`src/rtl/pe_weight_loader_pkg.sv`:
```
// Shared definitions for the PE weight write bus: widths and loader FSM states.
// Also imported by the PE address decode so both sides agree on bus geometry.
package pe_weight_loader_pkg;

    localparam int WEIGHT_DATA_W  = 16;
    localparam int WEIGHT_ADDR_W  = 32;
    localparam int WEIGHT_COUNT_W = 16;
    localparam int HOST_WORD_W    = 32;

    typedef enum logic [1:0] {
        S_ADDR  = 2'd0,
        S_COUNT = 2'd1,
        S_LO    = 2'd2,
        S_HI    = 2'd3
    } loader_state_e;

endpackage

```
`src/rtl/pe_weight_loader_if.sv`:
```
// Host stream plus broadcast weight write bus. The master side is the loader,
// which drives the weight bus and the stream ready.
interface pe_weight_loader_if #(
    parameter int DATA_WIDTH = pe_weight_loader_pkg::WEIGHT_DATA_W,
    parameter int ADDR_WIDTH = pe_weight_loader_pkg::WEIGHT_ADDR_W
);

    logic [pe_weight_loader_pkg::HOST_WORD_W-1:0] in_data;
    logic                                         in_valid;
    logic                                         in_ready;
    logic [DATA_WIDTH-1:0]                        weight_wr_data;
    logic [ADDR_WIDTH-1:0]                        weight_wr_addr;
    logic                                         weight_wr_en;
    logic                                         busy;
    logic                                         done;

    modport master (
        input  in_data, in_valid,
        output in_ready, weight_wr_data, weight_wr_addr, weight_wr_en, busy, done
    );

    modport slave (
        output in_data, in_valid,
        input  in_ready, weight_wr_data, weight_wr_addr, weight_wr_en, busy, done
    );

endinterface

```
`src/rtl/pe_weight_loader.sv`:
```
// Unpacks a host word stream (address, count, packed weight pairs) into
// single-cycle weight writes on the bus broadcast to every PE.
module pe_weight_loader
    import pe_weight_loader_pkg::*;
#(
    parameter int DATA_WIDTH  = WEIGHT_DATA_W,
    parameter int ADDR_WIDTH  = WEIGHT_ADDR_W,
    parameter int COUNT_WIDTH = WEIGHT_COUNT_W
) (
    input  logic               clk,
    input  logic               rst,
    pe_weight_loader_if.master bus
);

    loader_state_e           state_r;
    logic [ADDR_WIDTH-1:0]   cur_addr_r;
    logic [COUNT_WIDTH-1:0]  remaining_r;
    logic [DATA_WIDTH-1:0]   held_r;
    logic [DATA_WIDTH-1:0]   wr_data_r;
    logic [ADDR_WIDTH-1:0]   wr_addr_r;
    logic                    wr_en_r;
    logic                    busy_r;
    logic                    done_r;
    logic                    in_ready_s;
    logic                    accept_s;
    logic                    last_s;

    // S_HI replays the held upper half, so the stream is stalled there.
    assign in_ready_s = (state_r != S_HI);
    assign accept_s   = bus.in_valid && in_ready_s;
    assign last_s     = (remaining_r == COUNT_WIDTH'(1));

    // Burst FSM with registered bus outputs; strobe and done default low each cycle.
    always_ff @(posedge clk) begin
        if (rst) begin
            state_r     <= S_ADDR;
            cur_addr_r  <= '0;
            remaining_r <= '0;
            held_r      <= '0;
            wr_data_r   <= '0;
            wr_addr_r   <= '0;
            wr_en_r     <= 1'b0;
            busy_r      <= 1'b0;
            done_r      <= 1'b0;
        end else begin
            wr_en_r <= 1'b0;
            done_r  <= 1'b0;
            case (state_r)
                S_ADDR: begin
                    if (accept_s) begin
                        cur_addr_r <= bus.in_data[ADDR_WIDTH-1:0];
                        busy_r     <= 1'b1;
                        state_r    <= S_COUNT;
                    end else begin
                        busy_r     <= 1'b0;
                    end
                end
                S_COUNT: begin
                    if (accept_s) begin
                        remaining_r <= bus.in_data[COUNT_WIDTH-1:0];
                        if (bus.in_data[COUNT_WIDTH-1:0] == COUNT_WIDTH'(0)) begin
                            done_r  <= 1'b1;
                            busy_r  <= 1'b0;
                            state_r <= S_ADDR;
                        end else begin
                            busy_r  <= 1'b1;
                            state_r <= S_LO;
                        end
                    end else begin
                        busy_r <= 1'b1;
                    end
                end
                S_LO: begin
                    busy_r <= 1'b1;
                    if (accept_s) begin
                        wr_en_r     <= 1'b1;
                        wr_data_r   <= bus.in_data[DATA_WIDTH-1:0];
                        wr_addr_r   <= cur_addr_r;
                        held_r      <= bus.in_data[2*DATA_WIDTH-1:DATA_WIDTH];
                        cur_addr_r  <= cur_addr_r + ADDR_WIDTH'(1);
                        remaining_r <= remaining_r - COUNT_WIDTH'(1);
                        if (last_s) begin
                            done_r  <= 1'b1;
                            state_r <= S_ADDR;
                        end else begin
                            state_r <= S_HI;
                        end
                    end else begin
                        state_r <= S_LO;
                    end
                end
                S_HI: begin
                    busy_r      <= 1'b1;
                    wr_en_r     <= 1'b1;
                    wr_data_r   <= held_r;
                    wr_addr_r   <= cur_addr_r;
                    cur_addr_r  <= cur_addr_r + ADDR_WIDTH'(1);
                    remaining_r <= remaining_r - COUNT_WIDTH'(1);
                    if (last_s) begin
                        done_r  <= 1'b1;
                        state_r <= S_ADDR;
                    end else begin
                        state_r <= S_LO;
                    end
                end
                default: begin
                    busy_r  <= 1'b0;
                    state_r <= S_ADDR;
                end
            endcase
        end
    end

    assign bus.in_ready       = in_ready_s;
    assign bus.weight_wr_data = wr_data_r;
    assign bus.weight_wr_addr = wr_addr_r;
    assign bus.weight_wr_en   = wr_en_r;
    assign bus.busy           = busy_r;
    assign bus.done           = done_r;

endmodule
```
`src/flat_wrapper.sv`:
```
// flat-port wrapper written by rule: the top's interface ports become plain ports
module pe_weight_loader_flat import pe_weight_loader_pkg::*;
#(
    parameter int DATA_WIDTH  = WEIGHT_DATA_W,
    parameter int ADDR_WIDTH  = WEIGHT_ADDR_W,
    parameter int COUNT_WIDTH = WEIGHT_COUNT_W
)
  (clk, rst, bus_in_data, bus_in_valid, bus_in_ready, bus_weight_wr_data, bus_weight_wr_addr, bus_weight_wr_en, bus_busy, bus_done);
  pe_weight_loader_if #(.DATA_WIDTH(DATA_WIDTH), .ADDR_WIDTH(ADDR_WIDTH)) bus_i ();
  input  logic clk;
  input  logic rst;
  input wire logic [$bits(bus_i.in_data)-1:0] bus_in_data;
  input wire logic [$bits(bus_i.in_valid)-1:0] bus_in_valid;
  output wire logic [$bits(bus_i.in_ready)-1:0] bus_in_ready;
  output wire logic [$bits(bus_i.weight_wr_data)-1:0] bus_weight_wr_data;
  output wire logic [$bits(bus_i.weight_wr_addr)-1:0] bus_weight_wr_addr;
  output wire logic [$bits(bus_i.weight_wr_en)-1:0] bus_weight_wr_en;
  output wire logic [$bits(bus_i.busy)-1:0] bus_busy;
  output wire logic [$bits(bus_i.done)-1:0] bus_done;
  assign bus_i.in_data = bus_in_data;
  assign bus_i.in_valid = bus_in_valid;
  assign bus_in_ready = bus_i.in_ready;
  assign bus_weight_wr_data = bus_i.weight_wr_data;
  assign bus_weight_wr_addr = bus_i.weight_wr_addr;
  assign bus_weight_wr_en = bus_i.weight_wr_en;
  assign bus_busy = bus_i.busy;
  assign bus_done = bus_i.done;
  pe_weight_loader #(.DATA_WIDTH(DATA_WIDTH), .ADDR_WIDTH(ADDR_WIDTH), .COUNT_WIDTH(COUNT_WIDTH)) u_core (.clk(clk), .rst(rst), .bus(bus_i));
endmodule
```
`config.mk`:
```
export PLATFORM = ihp-sg13g2
export DESIGN_NAME = pe_weight_loader_flat
export DESIGN_NICKNAME = d
export VERILOG_FILES = /design/src/rtl/pe_weight_loader_pkg.sv /design/src/rtl/pe_weight_loader_if.sv /design/src/rtl/pe_weight_loader.sv /design/src/flat_wrapper.sv
export SDC_FILE = /design/constraint.sdc
export NUM_CORES = 1
export LEC_CHECK = 0
export ABC_AREA = 0
export CORE_MARGIN = 24
export CORE_UTILIZATION = 35
export CTS_CLUSTER_SIZE = 8
export DETAILED_ROUTE_END_ITERATION = 10
export DONT_BUFFER_PORTS = 1
export SLEW_MARGIN = 20
export SYNTH_ARGS = -nofsm -noshare
export SYNTH_HDL_FRONTEND = slang
export SYNTH_SLANG_ARGS = --single-unit
```
`constraint.sdc`:
```
create_clock -name clk -period 1.5 [get_ports clk]
set_input_delay 0 -clock clk [delete_from_list [all_inputs] [get_ports clk]]
set_output_delay 0 -clock clk [all_outputs]
set_load 0.05 [all_outputs]
```
==> results of run 1 <==
==> cells by family after synthesis <==
group,after synthesis
AND/OR/NAND/NOR,356
AO/OA/AOI/OAI,189
flip-flops,117
buffers and inverters,97
multiplexers,30
XOR/XNOR,1
other,1
==> layout by cell type (no fill, tap or decap) <==
master / Yosys / routed
a21o_1: 6 / 6
a21oi_1: 100 / 100
a21oi_2: 2 / 2
a221oi_1: 3 / 3
a22oi_1: 34 / 34
and2_1: 17 / 17
and3_1: 5 / 5
and4_1: 7 / 7
and4_2: 2 / 2
antennanp: 0 / 1
buf_1: 54 / 68
buf_16: 0 / 17
buf_2: 6 / 21
buf_4: 4 / 4
buf_8: 14 / 37
dfrbpq_1: 117 / 116
dfrbpq_2: 0 / 1
dlygate4sd3_1: 0 / 60
inv_1: 19 / 30
mux2_1: 30 / 30
nand2_1: 134 / 134
nand2b_1: 3 / 3
nand3_1: 25 / 25
nand3b_1: 9 / 9
nand4_1: 23 / 23
nor2_1: 57 / 56
nor2_2: 1 / 2
nor2b_1: 12 / 12
nor3_1: 39 / 39
nor3_2: 1 / 1
nor4_1: 10 / 9
nor4_2: 2 / 3
o21ai_1: 44 / 44
or2_1: 5 / 5
or4_1: 4 / 4
tiehi: 1 / 117
xor2_1: 1 / 1
==> how the worst min path moves through the flow <==
| stage | start | end | slack [ns] |
|---|---|---|---|
| after CTS | rst | u_core.held_r[7] | -0.23 |
| after global placement | bus_in_data[25] | u_core.held_r[9] | 0.11 |
| after floorplan | bus_in_data[16] | u_core.held_r[0] | 0.11 |
| final | bus_in_valid | u_core.cur_addr_r[27] | 0.03 |
| after global routing | bus_in_valid | u_core.cur_addr_r[27] | 0.04 |
| after detailed placement | bus_in_data[23] | u_core.held_r[7] | 0.11 |
==> synth_stat cells (all sizes together) (17+ instances only) <==
| library cell | number |
|---|---|
| o21ai | 44 |
| nand3 | 25 |
| nor3 | 40 |
| buf | 78 |
| nand2 | 134 |
| a21oi | 102 |
| and2 | 17 |
| a22oi | 34 |
| mux2 | 30 |
| nor2 | 58 |
| nand4 | 23 |
| dfrbpq | 117 |
| inv | 19 |
==> what timing repair did <==
action / in CTS / in global routing
endpoints found under the hold margin: 117 / 83
hold buffers: 59 / 2
gates resized for setup: 0 / 9
setup buffers: 0 / 5
endpoints found under the setup margin: 0 / 31
==> worst max-delay path: cells and delay by family, from the launching register on <==
family / cells / cell delay [ns]
buffers and inverters: 3 / 0.69
DFF: 1 / 0.23
muxes: 1 / 0.16
and+or+nand+nor: 3 / 0.27
==> power groups by stage <==
stage	logic, mW	clock network (mW)	registers [mW]
after global placement	0.795	0	4.72
after global routing	1.07	4.66	4.72
after detailed placement	0.799	0	4.73
final	0.983	4.47	4.70
after CTS	0.926	4.47	4.69
after floorplan	0.685	0	4.67
==> cell type report <==
type	count	area (um^2)	share of cell area
Antenna cell	1	5.44	0.000349
Clock buffer	49	1500	0.0963
Clock inverter	11	59.9	0.00383
Inverter	19	103	0.00662
Multi-Input combinational cell	576	5500	0.352
Sequential cell	117	5730	0.367
Tie cell	117	849	0.0544
Timing Repair Buffer	158	1860	0.119
==> layer usage <==
| metal | part of all wire | vias up | global-route usage |
|---|---|---|---|
| Metal5 | 0 | - | 0 |
| Metal4 | 0.064 | 0 | 0.00668 |
| Metal3 | 0.42 | 227 | 0.110 |
| Metal2 | 0.52 | 2989 | 0.196 |
| Metal1 | - | 3242 | - |
==> registers in the layout, summed over array words and instances, names as in the netlist <==
signal / cells
u_core.bus.weight_wr_en: 1
u_core.bus.done: 1
u_core.bus.weight_wr_addr: 32
u_core.bus.weight_wr_data: 16
u_core.state_r: 2
u_core.held_r: 16
u_core.bus.busy: 1
u_core.cur_addr_r: 32
u_core.remaining_r: 16
==> through the flow <==
stage	total power, mW	setup WS, ns	area [um^2]
finish	10.1	0.0263	15600
global route	10.4	-0.0781	15600
CTS	10.1	0.00483	15400
detailed placement	5.53	0.0469	12900
global placement	5.52	0.106	12900
floorplan	5.35	0.202	13000
==> impl_metrics.ini, run 1 <==
[run_status]
outcome = finished, violations left
violations = max-fanout violations

[grt]
grt_first_pass_wirelength_um = 46800
grt_antenna_before_repair = 0
grtUsageTotal = 0.0757
overflow = 0
grt_start_max_net_pins = 114
grt_pass1_vias = 6347

[layout]
fin_cells = 1048
nFillCells = 1979
layout-drive-gt1-share = 0.0860
nNetsFinal = 1073
utilization = 0.462
areaGrowthSynthToFinish_pct = 28.4

[sta]
fin_crit_ns = 1.47
finalHoldViolCount = 0
fin_setup_tns_ns = 0
max_slew_margin = 0.856
fmax_mhz = 679
timing.final.crit_share = 0.982
rsz0062_at_grt = true
setup_viol = 0
worst_slew_pin_slew_ns = 0.360
holdWs_ns = 0.0340
drv_fanout = 2
drv_slew = 0
skew_ns = 0.00902

[hold_path]
min_path_type = primary input to register
hold_depth = 4

[floorplan]
design.die.area_mm2 = 0.0550
ios = 87
initial_core_util = 0.360
die_w_um = 234
std_cell_rows = 48
die_h_um = 234
n_tap_cell = 0
coreArea_mm2 = 0.0338

[flow_run]
drv_cap = 0

[pwr]
pwr-share-clk = 0.440
internal_power_mw = 8.06
peakVddDrop_uv = 9850
p_leak_nw = 1240
power_frac_seq = 0.463
switching_share = 0.205
p_comb_frac = 0.097
p_sw_mw = 2.08
power_density_mw_per_mm2 = 650

[clock_network]
clkLatencyLatePin_ns = 0.37
clockBufferDepth = 3
cts_root_buf = buf_8
cts_buffers = 49
cts_tree = built
clk_pin_slew_ns = 0.03
clock_sinks = 117
htree_levels = 5

[drt]
viasPerCell = 6.16
wl_metal3_um = 13200
drc = 0
metal4_length_um = 2040
drt_first_pass_iters = 4
routed_wl_um = 31800
vias = 6458
wl_metal2_um = 16500
ant_nets = 0
drt_iter0_markers = 474
wl_per_cell_um = 30.4

[logic_synthesis]
synth_flop_cell = dfrbpq_1
synth_area_leader_cell = dfrbpq_1
synth_area_mm2 = 0.0122
synth_xor_xnor_area_share = 0.00119
ys_seq_elements = 117
synthTopCellsByArea = dfrbpq_1 47%, nand2_1 8.0%, a21oi_1 7.5%, mux2_1 4.5%, nor2_1 3.4%
ys_warn_count = 1
synth_simple_gate_area_share = 0.255
yosysSeqAreaShare = 0.471
netlist.area_leader.share = 0.471
muxShareOfSynthArea = 0.0448
synth_compound_area_frac = 0.150
syn_avg_cell_area_um2 = 15.4
ys_types = 33
synth_comb_area_leader = simple AND/OR/NAND/NOR gates
synthCells = 791

[setup_path]
cp.required_ns = 1.75
start_kind = register
path_max_fanout = 8
worstPathArrival_ns = 1.72
crit_type = register to register
cp-end-kind = register
worstSetupStartpoint = u_core.state_r[1]
r2r_slack_ns = 0.03
critPathCapture = u_core.bus.weight_wr_data[5]
cpPeakStageDelay_ns = 0.40
r2r_end = u_core.bus.weight_wr_data[5]
cpMaxStageDelayCell = dlygate4sd3_1
rr_startpoint = u_core.state_r[1]
reg2reg_depth = 7
path_cells = buf_2 > nand2_1 > buf_4 > mux2_1 > nor2_1 > nor3_1 > dlygate4sd3_1

[placement]
dp_cells = 919
gp_congestion = 0.503
dpl.hpwl_um = 22600
numPortBuffers = 0
No activity file was read; power rests on OpenSTA's default activity.
==> run 2: changes to the inputs <==
--- a/config.mk
+++ b/config.mk
@@ -7,10 +7,11 @@
 export LEC_CHECK = 0
 export ABC_AREA = 0
 export CORE_MARGIN = 24
-export CORE_UTILIZATION = 35
+export CORE_UTILIZATION = 55
 export CTS_CLUSTER_SIZE = 8
 export DETAILED_ROUTE_END_ITERATION = 10
 export DONT_BUFFER_PORTS = 1
+export PLACE_DENSITY = 0.73
 export SLEW_MARGIN = 20
 export SYNTH_ARGS = -nofsm -noshare
 export SYNTH_HDL_FRONTEND = slang
==> impl_metrics.ini, run 2 (synthesis results as in run 1) <==
[clock_network]
htree_levels = 5
cts_tree = built
clkLatencyLatePin_ns = 0.38
cts_buffers = 49
cts_root_buf = buf_8
clockBufferDepth = 3
clk_pin_slew_ns = 0.03
clock_sinks = 117

[layout]
antenna_cells = 0
nNetsFinal = 1086
layout-drive-gt1-share = 0.0821
areaGrowthSynthToFinish_pct = 29.5
final_cell_mix = 133 x nand2_1, 117 x tiehi, 115 x dfrbpq_1
final_area_mm2 = 0.0158
final_common_cell = nand2_1

[placement]
dpl.hpwl_um = 22100
placed_cell_area_mm2 = 0.0129
numPortBuffers = 0
gp_congestion = 0.519
pre_cts_slack_ns = 0.0342

[drt]
drc = 0
wl_per_cell_um = 30.5
routed_wl_um = 32400
viasPerCell = 6.58
vias = 6980
ant_nets = 0
drt_iter0_markers = 597
drt_first_pass_iters = 5

[floorplan]
die_h_um = 197
std_cell_rows = 38
coreArea_mm2 = 0.0213
initial_core_util = 0.571
n_tap_cell = 0
ios = 87
die_w_um = 197
design.die.area_mm2 = 0.0387

[sta]
fin_crit_ns = 1.53
max_slew_margin = 0.858
skew_ns = 0.0217
fin_setup_tns_ns = -0.0271
drv_slew = 0
timing.final.crit_share = 1.02
drv_fanout = 2
worst_slew_pin_slew_ns = 0.357
holdWs_ns = -0.0478
fmax_mhz = 655
setup_viol = 1
fin_ws_ns = -0.0271
finalHoldViolCount = 5

[setup_path]
reg2reg_depth = 6
crit_type = register to register
cp.required_ns = 1.73
path_max_fanout = 7
r2r_end = u_core.cur_addr_r[31]
worstPathArrival_ns = 1.76
rr_startpoint = u_core.state_r[1]
cp-end-kind = register
start_kind = register
r2r_slack_ns = -0.03

[grt]
overflow = 0
grt.busiest_layer = Metal2
grt_antenna_before_repair = 0
grt_first_pass_wirelength_um = 47500
grt_start_max_net_pins = 114
grt_pass1_vias = 6621
grt_use_metal3 = 0.159
grtUsageTotal = 0.107
grt_use_metal4 = 0.00911
grtUsagemetal2 = 0.271

[hold_path]
min_path_type = primary input to register
worstHoldStart = rst
min_to = u_core.remaining_r[13]
hold_depth = 4

[run_status]
violations = negative hold slack, max-fanout violations, negative setup slack
outcome = finished, violations left

[pwr]
power_mw = 10.1
power_density_mw_per_mm2 = 644
p_leak_nw = 463
peakVddDrop_uv = 11800

[flow_run]
drv_cap = 0
==> run 2: per-layer routing <==
| metal | vias to the layer above | wire (um) |
|---|---|---|
| Metal1 | 3266 | - |
| Metal2 | 3260 | 15700 |
| Metal3 | 448 | 13700 |
| Metal5 | - | 47 |
| Metal4 | 6 | 2930 |
==> run 2: cell type report <==
type                       count  area (um^2)
clock buffer                  49         1500
clock inverter                11         59.9
fill                         926         5550
inverter                      19          103
multi-input combinational    576         5510
sequential                   117         5740
tie                          117          849
timing repair buffer         171         1990
==> run 2: power breakdown <==
group          internal, mW  switching [mW]  total (mW)
sequential             4.49           0.216        4.71
clock                  3.18            1.27        4.45
combinational         0.395           0.591       0.986
total                  8.06            2.08        10.1
==> run 2: critical path: stages, from the launching register on <==
cell and delay [ns]:
dfrbpq_1 0.25, mux2_1 0.21, buf_1 0.17, nand3_1 0.15, a21o_1 0.16, dlygate4sd3_1 0.39
nand3_1 0.06
==> run 2: worst max path at each step <==
stage / start / to / slack [ns] / cells after the start
floorplan: u_core.state_r[1] / u_core.bus.weight_wr_data[10] / 0.20 / 7
global placement: u_core.cur_addr_r[3] / u_core.cur_addr_r[15] / 0.09 / 6
detailed placement: u_core.cur_addr_r[3] / u_core.cur_addr_r[15] / 0.03 / 6
CTS: u_core.state_r[0] / u_core.bus.weight_wr_data[9] / 0.006 / 7
global route: u_core.state_r[1] / u_core.cur_addr_r[31] / -0.07 / 6
finish: u_core.state_r[1] / u_core.cur_addr_r[31] / -0.03 / 6
==> run 2: what timing repair did <==
action | 4_1_cts | 5_1_grt
setup buffers | 0 | 12
gates resized for setup | 0 | 9
setup endpoints to repair | 1 | 41
endpoints found under the hold margin | 117 | 78
hold buffers | 60 | 9
pin swaps | 1 | 4
gates cloned | 0 | 0
==> run 2: metrics by stage <==
stage	hold slack, ns	utilization	std cells
floorplan	0.106	-	907
global placement	0.108	0.605	918
detailed placement	0.108	0.605	918
CTS	-0.274	0.725	1038
global route	-0.0137	0.739	1060
finish	-0.0478	0.739	1060
==> run 3: changes to the inputs <==
--- a/config.mk
+++ b/config.mk
@@ -7,12 +7,11 @@
 export LEC_CHECK = 0
 export ABC_AREA = 0
 export CORE_MARGIN = 24
-export CORE_UTILIZATION = 55
+export CORE_UTILIZATION = 35
+export CTS_BUF_LIST = sg13g2_buf_8
 export CTS_CLUSTER_SIZE = 8
 export DETAILED_ROUTE_END_ITERATION = 10
 export DONT_BUFFER_PORTS = 1
-export PLACE_DENSITY = 0.73
-export SLEW_MARGIN = 20
 export SYNTH_ARGS = -nofsm -noshare
 export SYNTH_HDL_FRONTEND = slang
 export SYNTH_SLANG_ARGS = --single-unit
==> impl_metrics.ini, run 3 (synthesis results as in run 1) <==
[run_status]
outcome = finished, violations left
violations = max-fanout violations

[placement]
placed_cell_area_mm2 = 0.0129
dpl.hpwl_um = 22600
numPortBuffers = 0
pre_cts_slack_ns = 0.0469
dp_cells = 919
gp_congestion = 0.503

[drt]
vias = 6557
drt_iter0_markers = 473
drt_first_pass_iters = 5
ant_nets = 0
wl_per_cell_um = 30.1
routed_wl_um = 31500
drc = 0
viasPerCell = 6.26

[setup_path]
crit_type = register to register
rr_startpoint = u_core.cur_addr_r[2]
path_cells = buf_1 > and4_1 > buf_1 > nand4_1 > buf_1 > nor3_1 > o21ai_1 > a21oi_1
worstSetupStartpoint = u_core.cur_addr_r[2]
cp.required_ns = 1.67
cpPeakStageDelay_ns = 0.21
cpMaxStageDelayCell = and4_1
critPathMostFrequentCell = buf_1
start_kind = register
worstPathArrival_ns = 1.59
path_max_fanout = 8
cp_num_buf_inv = 3
cp_top_family = simple AND/OR/NAND/NOR gates
cp-end-kind = register

[grt]
overflow = 0
grtUsageTotal = 0.0748
grt_antenna_before_repair = 0
grt_pass1_vias = 6300
grt_start_max_net_pins = 114
grt_first_pass_wirelength_um = 46200

[clock_network]
clock_sinks = 117
cts_buffers = 49
clockBufferDepth = 3
cts_tree = built
clkLatencyLatePin_ns = 0.31
clk_pin_slew_ns = 0.02
cts_root_buf = buf_8
htree_levels = 5

[layout]
areaGrowthSynthToFinish_pct = 25.5
final_cell_mix = 134 x nand2_1, 117 x tiehi, 115 x dfrbpq_1
final_area_mm2 = 0.0153
final_common_cell = nand2_1
nNetsFinal = 1070
fin_cells = 1048
nFillCells = 2019
layout-drive-gt1-share = 0.0843

[floorplan]
initial_core_util = 0.360
die_h_um = 234
design.die.area_mm2 = 0.0550
std_cell_rows = 48
ios = 87
coreArea_mm2 = 0.0338
die_w_um = 234
n_tap_cell = 0

[sta]
fmax_mhz = 708
worst_slew_pin_slew_ns = 0.359
skew_ns = 0.00828
fin_setup_tns_ns = 0
finalHoldViolCount = 0
drv_fanout = 2
fin_crit_ns = 1.41
max_slew_margin = 0.857
timing.final.crit_share = 0.941
drv_slew = 0
setup_viol = 0
fin_ws_ns = 0.0883
rsz0062_at_grt = false

[flow_run]
drv_cap = 0

[pwr]
p_leak_nw = 1240
power_density_mw_per_mm2 = 604
power_mw = 9.22
peakVddDrop_uv = 9450

[hold_path]
min_path_type = primary input to register
worstHoldStart = bus_in_data[0]
[run 3: changes by cell type in the layout (fill, tap and decap cells not counted), moves of 4 or more]
cell / before / now
antennanp: 0 / 4
buf_1: 80 / 68
buf_16: 17 / 1
buf_8: 36 / 53
dlygate4sd3_1: 67 / 60
[run 3: cell type report]
type                    count  area, um^2  area share
flip-flops and latches    117        5740       0.376
clock inverters            11        59.9     0.00392
tie cells                 117         849      0.0556
clock buffers              49        1160      0.0757
multi-input cells         576        5500       0.360
inverters                  19         103     0.00678
diodes                      4        21.8     0.00143
repair buffers            155        1830       0.120
[run 3: repair_timing]
action	in CTS	in global routing
endpoints found under the hold margin	116	85
hold buffers	57	4
setup buffers	0	4
resized for setup	0	9
endpoints found under the setup margin	0	29
[run 3: metrics by stage]
stage | hold WS (ns) | util
6_report | 0.00659 | 0.452
5_1_grt | 0.00214 | 0.451
4_1_cts | -0.155 | 0.446
3_5_place_dp | 0.112 | 0.382
3_3_place_gp | 0.110 | 0.382
2_1_floorplan | 0.106 | -
[run 3: metal layers]
layer   GRT usage  routed length, um
Metal2      0.196              16400
Metal3      0.109              13300
Metal4    0.00334               1820
Metal5          0                 14
[run 3: report_power, final]
| group | total [mW] | internal, mW | switching [mW] |
|---|---|---|---|
| registers | 4.70 | 4.49 | 0.206 |
| clock network | 3.54 | 2.41 | 1.14 |
| logic | 0.982 | 0.396 | 0.586 |
[run 3: worst paths after layout]
check / end / slack, ns / depth (start not counted)
setup / recovery: u_core.cur_addr_r[13] / 0.09 / 8
hold reg to reg: u_core.held_r[14] / 0.30 / 2
setup reg to reg: u_core.cur_addr_r[13] / 0.09 / 8
hold / removal: u_core.remaining_r[0] / 0.007 / 3
[run 3: worst reg2reg max path, stage by stage (launching register included)]
cell and delay (ns):
dfrbpq_1 0.18, buf_1 0.14, and4_1 0.21, buf_1 0.19, nand4_1 0.17, buf_1 0.12
nor3_1 0.11, o21ai_1 0.08, a21oi_1 0.06
